## src/rtl/manager_pkg.sv

```systemverilog
// Shared definitions for the RS-232 frame managers: receive FSM states, frame defaults and
// the address/data checksum used by both the transmit and receive sides.
package manager_pkg;

  typedef enum logic [1:0] {
    WAIT_SYNC = 2'd0,
    WAIT_ADDR = 2'd1,
    WAIT_DATA = 2'd2,
    WAIT_CHK  = 2'd3
  } rx_state_e;

  localparam logic [7:0]  DEFAULT_SYNC_BYTE      = 8'hAA;
  localparam int unsigned DEFAULT_TIMEOUT_CYCLES = 50000;

  function automatic logic [7:0] frame_checksum(input logic [7:0] addr, input logic [7:0] data);
    return addr ^ data;
  endfunction

endpackage

```

## src/rtl/rx_timeout_timer.sv

```systemverilog
// Inter-byte idle timer: counts cycles while enabled, restarts on clear, and pulses o_expire
// in the cycle that completes TIMEOUT_CYCLES idle cycles.
module rx_timeout_timer #(
  parameter int unsigned TIMEOUT_CYCLES = 50000
) (
  input  logic CLK_50MHZ,
  input  logic RST,
  input  logic i_clear,
  input  logic i_enable,
  output logic o_expire
);

  localparam int unsigned CntW = $clog2(TIMEOUT_CYCLES + 1);
  localparam logic [CntW-1:0] LastCnt = CntW'(TIMEOUT_CYCLES - 1);

  logic [CntW-1:0] r_cnt;

  // A clear in the expiry cycle wins, so a strobe arriving exactly at the deadline is kept.
  assign o_expire = i_enable && !i_clear && (r_cnt == LastCnt);

  always_ff @(posedge CLK_50MHZ) begin
    if (RST || i_clear || !i_enable || o_expire) begin
      r_cnt <= '0;
    end else begin
      r_cnt <= r_cnt + 1'b1;
    end
  end

endmodule

```

## src/rtl/manager_rx_fsm.sv

```systemverilog
// Receive-side frame manager: hunts for the sync byte, collects address, data and checksum,
// and publishes validated frames with a one-cycle rx_valid pulse.
module manager_rx_fsm
  import manager_pkg::*;
#(
  parameter logic [7:0]  SYNC_BYTE      = DEFAULT_SYNC_BYTE,
  parameter int unsigned TIMEOUT_CYCLES = DEFAULT_TIMEOUT_CYCLES
) (
  input  logic       CLK_50MHZ,
  input  logic       RST,
  input  logic [7:0] RS_DATAOUT,
  input  logic       RS_TRG_READ,
  output logic [7:0] addr_rx,
  output logic [7:0] data_rx,
  output logic       rx_valid,
  output logic       rx_error,
  output logic       rx_busy,
  output logic [7:0] err_cnt
);

  rx_state_e  r_state;
  rx_state_e  w_state_next;
  logic [7:0] r_addr_buf;
  logic [7:0] r_data_buf;
  logic       w_expire;
  logic       w_chk_ok;
  logic       w_frame_done;
  logic       w_valid_next;
  logic       w_error_next;

  rx_timeout_timer #(
    .TIMEOUT_CYCLES(TIMEOUT_CYCLES)
  ) u_timer (
    .CLK_50MHZ(CLK_50MHZ),
    .RST      (RST),
    .i_clear  (RS_TRG_READ),
    .i_enable (r_state != WAIT_SYNC),
    .o_expire (w_expire)
  );

  always_ff @(posedge CLK_50MHZ) begin
    if (RST) begin
      r_state <= WAIT_SYNC;
    end else begin
      r_state <= w_state_next;
    end
  end

  always_comb begin
    w_state_next = r_state;
    unique case (r_state)
      WAIT_SYNC: if (RS_TRG_READ && (RS_DATAOUT == SYNC_BYTE)) w_state_next = WAIT_ADDR;
      WAIT_ADDR: begin
        if (RS_TRG_READ)   w_state_next = WAIT_DATA;
        else if (w_expire) w_state_next = WAIT_SYNC;
      end
      WAIT_DATA: begin
        if (RS_TRG_READ)   w_state_next = WAIT_CHK;
        else if (w_expire) w_state_next = WAIT_SYNC;
      end
      WAIT_CHK:  if (RS_TRG_READ || w_expire) w_state_next = WAIT_SYNC;
      default:   w_state_next = WAIT_SYNC;
    endcase
  end

  always_comb begin
    w_chk_ok     = (RS_DATAOUT == frame_checksum(r_addr_buf, r_data_buf));
    w_frame_done = (r_state == WAIT_CHK) && RS_TRG_READ;
    w_valid_next = w_frame_done && w_chk_ok;
    w_error_next = (w_frame_done && !w_chk_ok) || w_expire;
  end

  always_ff @(posedge CLK_50MHZ) begin
    if (RST) begin
      r_addr_buf <= '0;
      r_data_buf <= '0;
      addr_rx    <= '0;
      data_rx    <= '0;
      rx_valid   <= 1'b0;
      rx_error   <= 1'b0;
      rx_busy    <= 1'b0;
      err_cnt    <= '0;
    end else begin
      if ((r_state == WAIT_ADDR) && RS_TRG_READ) r_addr_buf <= RS_DATAOUT;
      if ((r_state == WAIT_DATA) && RS_TRG_READ) r_data_buf <= RS_DATAOUT;
      if (w_valid_next) begin
        addr_rx <= r_addr_buf;
        data_rx <= r_data_buf;
      end
      rx_valid <= w_valid_next;
      rx_error <= w_error_next;
      rx_busy  <= (w_state_next != WAIT_SYNC);
      if (w_error_next && (err_cnt != 8'hFF)) err_cnt <= err_cnt + 8'd1;
    end
  end

endmodule

```

## config.mk

```make
export PLATFORM = asap7
export DESIGN_NAME = manager_rx_fsm
export DESIGN_NICKNAME = d
export VERILOG_FILES = /design/src/rtl/manager_pkg.sv /design/src/rtl/rx_timeout_timer.sv /design/src/rtl/manager_rx_fsm.sv
export SDC_FILE = /design/constraint.sdc
export NUM_CORES = 1
export LEC_CHECK = 0
export BUFFER_PORTS_ARGS = -buffer_cell BUFx2_ASAP7_75t_R
export CAP_MARGIN = 40
export CELL_PAD_IN_SITES_DETAIL_PLACEMENT = 2
export CELL_PAD_IN_SITES_GLOBAL_PLACEMENT = 2
export CORE_MARGIN = 1.2
export CORE_UTILIZATION = 41
export CORNER = WC
export CTS_CLUSTER_SIZE = 24
export DETAILED_ROUTE_END_ITERATION = 16
export GPL_TIMING_DRIVEN = 0
export PLACE_DENSITY = 0.95
export SETUP_SLACK_MARGIN = 30.0
export SLEW_MARGIN = 20
export SYNTH_ARGS = -nofsm -noshare
export SYNTH_HDL_FRONTEND = slang
export SYNTH_SLANG_ARGS = --single-unit
```

## constraint.sdc

```tcl
# times in ps, capacitances in fF
create_clock -name CLK_50MHZ -period 1430 [get_ports CLK_50MHZ]
set_input_delay 214.5 -clock CLK_50MHZ [delete_from_list [all_inputs] [get_ports CLK_50MHZ]]
set_output_delay 214.5 -clock CLK_50MHZ [all_outputs]
set_load 1 [all_outputs]
```

==> Yosys cells after proc, flatten, opt, wreduce, memory -nomap -nowiden <==
Cells that the tools add are included.
{ "word_totals": {"regBits": 61, "output_inout_bits": 27, "input_bits": 11} }
{ "classes": {"eq_ne": 7, "addsub": 2, "n_reduce_logical": 20, "bitwise": 1, "mux": 6} }
{ "op_table": {"columns": ["op", "n"], "rows": [
  ["$add 16x1->16 const B", 1],
  ["$eq 16x16->1 const B", 1],
  ["$mux 2", 5],
  ["$logic_and 1x1->1", 9],
  ["$add 8x1->8 const B", 1],
  ["$eq 8x8->1", 1],
  ["$eq 8x8->1 const B", 1],
  ["$ne 8x8->1 const B", 1],
  ["$pmux 2 s4", 1],
  ["$xor 8x8->8", 1],
  ["$logic_or 1x1->1", 5],
  ["$eq 2x2->1 const B", 2],
  ["$reduce_bool 2->1", 2],
  ["$logic_not 1->1", 3],
  ["$eq 2x1->1 const B", 1],
  ["$logic_not 2->1", 1]
]} }

==> Depth between registers and ports, before layout <==
{ "logic_depth": {"word_depth": 7, "ltp_mapped": 9, "depth_no_buf": 7} }

==> By module <==
Synthesis repeated with hierarchy kept, for this count alone.
{ "unflattened": {"cells_unflattened": 352, "hier_area_um2": 46.117} }
{ "by_module_without_submodules": {"columns": ["mod", "seq_area_each_um2", "n_inst", "area_each_um2", "cells_per_inst"], "rows": [
  ["manager_rx_fsm", 13.122, 1, 34.569, 268],
  ["rx_timeout_timer", 4.666, 1, 11.547, 84]
]} }

==> Worst setup path before layout <==
No wires, ideal clock.
{ "synth_timing": {"path_kind": "input-to-reg", "start": "input port RS_TRG_READ", "end": "register err_cnt[7]", "required_time_ps": 1400.1, "path_buffers": 1, "setup_time_ps": 29.9, "cell_stages": 7, "setup_slack_ps": 861.5, "arrival_ps": 538.6, "cell_sequence": "AO21x1 -> NOR2x1 -> AND5x1 -> AOI21x1 -> BUFx2 -> OR4x1 -> AOI21x1"} }
{ "synth_between": {"elab_chain_cells": 5} }
{ "synth_rtl": {"columns": ["item", "line", "text"], "rows": [
  ["from (decl)", "manager_rx_fsm.sv:12", "input logic RS_TRG_READ,"],
  ["$logic_not 1->1", "rx_timeout_timer.sv:19", "assign o_expire = i_enable && !i_clear && (r_cnt == LastCnt);"],
  ["$logic_and 1x1->1 (2 in a row)", "rx_timeout_timer.sv:19", null],
  ["$logic_or 1x1->1 (*)", "manager_rx_fsm.sv:70", "w_error_next = (w_frame_done && !w_chk_ok) || w_expire;"],
  ["$logic_and 1x1->1 (*)", "manager_rx_fsm.sv:93", "if (w_error_next && (err_cnt != 8'hFF)) err_cnt <= err_cnt + 8'd1;"],
  ["to (signal assigned)", "manager_rx_fsm.sv:93", null],
  ["to (decl)", "manager_rx_fsm.sv:18", "output logic [7:0] err_cnt"]
]} }
Mark *: on every way between the ends. The rest lies on a longest branch, timed or not.
A chain may end at the register's enable or synchronous reset.

==> Final worst setup path <==
{ "layout_timing": {"start": "register u_timer.r_cnt[3]", "end": "register u_timer.r_cnt[15]"} }
{ "layout_between": {"elab_chain_cells": 3} }
{ "layout_rtl": {"columns": ["item", "line", "text"], "rows": [
  ["from (decl)", "rx_timeout_timer.sv:16", "logic [CntW-1:0] r_cnt;"],
  ["from (signal assigned)", "rx_timeout_timer.sv:25", "r_cnt <= r_cnt + 1'b1;"],
  ["parallel branches: the longest is 3 deep, another holds $add 16x1->16", null, null]
]} }
Several ways; the timed one is not identified.

==> flow_summary.json <==
{
  "die-area_um2": 158,
  "timing.slew.headroom": 0.673,
  "synth.ff_latch_count": 61,
  "critical_path.max_fanout": 5,
  "setup_tns_ps": 0,
  "crit_type": "register to register",
  "grt_usage": 0.0661,
  "p_leak_nw": 708,
  "grt_pass1_wl_um": 1380,
  "wl_m3_um": 440,
  "htree_levels": 3,
  "viasPerCell": 6.21,
  "clock.fmax_mhz": 1720,
  "fin_crit_ps": 580,
  "dieHeight_um": 12.6,
  "cts_tree": "built",
  "cts-root-buf": "BUFx2",
  "grt_remaining_overflow": 0,
  "rows": 37,
  "cap_violations": 0,
  "drc": 0,
  "place.gp.congestion": 0.530,
  "drt-initial-drc-count": 48,
  "die_w_um": 12.6,
  "worstSetupEndpointType": "register",
  "fin_cells": 450,
  "synth_cell_type_count": 26,
  "outcome": "finished clean",
  "wl_per_cell_um": 1.88,
  "grt_pass1_vias": 2950,
  "period_share": 0.406,
  "dpl.hpwl_um": 620,
  "post_cts_resize_count": 0,
  "setup_viol": 0,
  "synth_area_um2": 42.3,
  "async_reset_ff_frac": 0,
  "rsz0062_at_grt": "no",
  "syn_avg_cell_area_um2": 0.130,
  "initial_utilization": 0.419,
  "whs_ps": 92.8,
  "drive_gt1_frac": 0.465,
  "m2Wirelength_um": 335,
  "fin_nets": 383,
  "cts_inserted_buffers": 9,
  "start_kind": "register",
  "ys_warn_count": 1,
  "required_ps": 1510,
  "drtPass1Iterations": 4,
  "syn_nets": 336,
  "finClkSkew_ps": 10.2,
  "grt_max_degree": 11,
  "setup_slack_ps": 850,
  "synth.yosys.seq_area_share": 0.421,
  "clock_sinks": 61,
  "ant_nets": 0,
  "powerDensity_nw_per_um2": 1500,
  "power.total_mw": 0.0734,
  "slew_violations": 0,
  "cts_setup_buffers": 0,
  "placed_cells": 435,
  "clockBufferDepth": 2,
  "port_buffers": 36,
  "ys_dominant_reg_cell": "DFFHQNx1",
  "synthCells": 325,
  "core_um2": 101,
  "ios": 38,
  "hold_class": "register to register",
  "wl_m4_um": 34,
  "clkTransAtPathRegs_ps": 49,
  "n_antenna_cell": 0,
  "insertion_delay_ps": 95,
  "area_growth_pct": 15.6,
  "worst_pin_slew_ps": 105,
  "place_ws_ps": 793,
  "routed_wl_um": 844,
  "ir_worst_vdd_v": 0.000628,
  "critPathArrivalTime_ps": 660,
  "vias": 2794,
  "cts_hold_buf": 0,
  "hold_viol_final": 0
}
## cell type report
type,count,area (µm²)
Multi-Input combinational cell,179,19.3
Tap cell,74,2.16
Clock buffer,14,1.74
Sequential cell,61,17.8
Clock inverter,1,0.0729
Buffer,51,3.72
Timing Repair Buffer,36,2.62
Fill cell,654,52.0
Inverter,34,1.49
## state kept, by name, indices dropped and copies added (netlist names), 2 cells and up
register	count
r_state	2
addr_rx	8
err_cnt	8
u_timer.r_cnt	16
r_addr_buf	8
r_data_buf	8
data_rx	8
## where the power goes
part	switching (mW)	internal, mW
clock	0.0141	0.0172
sequential	0.0000182	0.0395
combinational	0.00114	0.000859
total	0.0152	0.0575
## metal layers
layer | vias to the layer above | part of all wire | global-route usage
M7 | - | 0 | 0
M3 | 81 | 0.52 | 0.140
M2 | 1543 | 0.40 | 0.136
M1 | 1139 | - | -
M5 | 2 | 0.036 | 0.0247
M6 | 0 | 0.0036 | 0
M4 | 29 | 0.040 | 0.0193
## cells in the mapped netlist, drive strengths merged (5+ instances only)
| library cell | number | area (µm²) |
|---|---|---|
| OR2 | 10 | 0.991 |
| NAND2 | 46 | 4.02 |
| BUF | 51 | 3.72 |
| XOR2 | 8 | 1.28 |
| DFFHQN | 61 | 17.8 |
| INV | 34 | 1.49 |
| AND2 | 5 | 0.496 |
| OR4 | 6 | 0.642 |
| OAI21 | 9 | 1.05 |
| OR3 | 10 | 0.875 |
| AND3 | 16 | 1.40 |
| OA211 | 37 | 4.32 |
| XNOR2 | 11 | 1.78 |
## per-stage QoR
stage	utilization	area, µm²
2_1_floorplan	-	42.3
3_3_place_gp	0.466	47.0
3_5_place_dp	0.466	47.0
4_1_cts	0.484	48.8
5_1_grt	0.484	48.8
6_report	0.484	48.8
## cells in the final DEF, fill, tap and decap left out, types with 2 or more instances in the layout
cell type / n
AOI21x1: 4
BUFx2: 96
AND4x1: 4
XNOR2x2: 10
OA211x2: 37
NAND2x1: 46
AO21x1: 2
OR3x1: 10
BUFx10: 2
AND3x1: 16
OR5x1: 3
OAI21x1: 9
OR2x4: 4
AND2x2: 4
OR4x1: 4
BUFx4f: 2
XOR2x2: 8
OR2x2: 6
DFFHQNx1: 61
NOR2x1: 3
OR4x2: 2
NOR3x1: 2
INVx1: 34
## cells by family (layout without fill, tap and decap cells)
kind of cell | after synthesis | after routing | share of synthesized area
and+or+nand+nor | 107 | 107 | 0.237
buffers and inverters | 85 | 136 | 0.123
AOI/OAI and AO/OA | 53 | 53 | 0.146
DFF | 61 | 61 | 0.421
xor gates and xnor gates | 19 | 19 | 0.0725
## critical path, cell delays in order, from the launching register on
cell and delay (ps):
DFFHQNx1 107, OR5x2 106, OR4x2 88, OR4x2 84, OR3x1 66, OR3x1 60, XNOR2x1 24, AND2x4 31
## worst paths after layout
path | depth (start not counted) | endpoint | startpoint | slack [ps]
worst max register to register | 7 | u_timer.r_cnt[15]$_SDFF_PP0_ | u_timer.r_cnt[3]$_SDFF_PP0_ | 850
worst min-delay path | 1 | err_cnt[7]$_SDFFE_PP0P_ | err_cnt[7]$_SDFFE_PP0P_ | 93
worst min register to register | 1 | err_cnt[7]$_SDFFE_PP0P_ | err_cnt[7]$_SDFFE_PP0P_ | 93
worst max-delay path | 7 | u_timer.r_cnt[15]$_SDFF_PP0_ | u_timer.r_cnt[3]$_SDFF_PP0_ | 850
No activity file was read; power rests on OpenSTA's default activity.
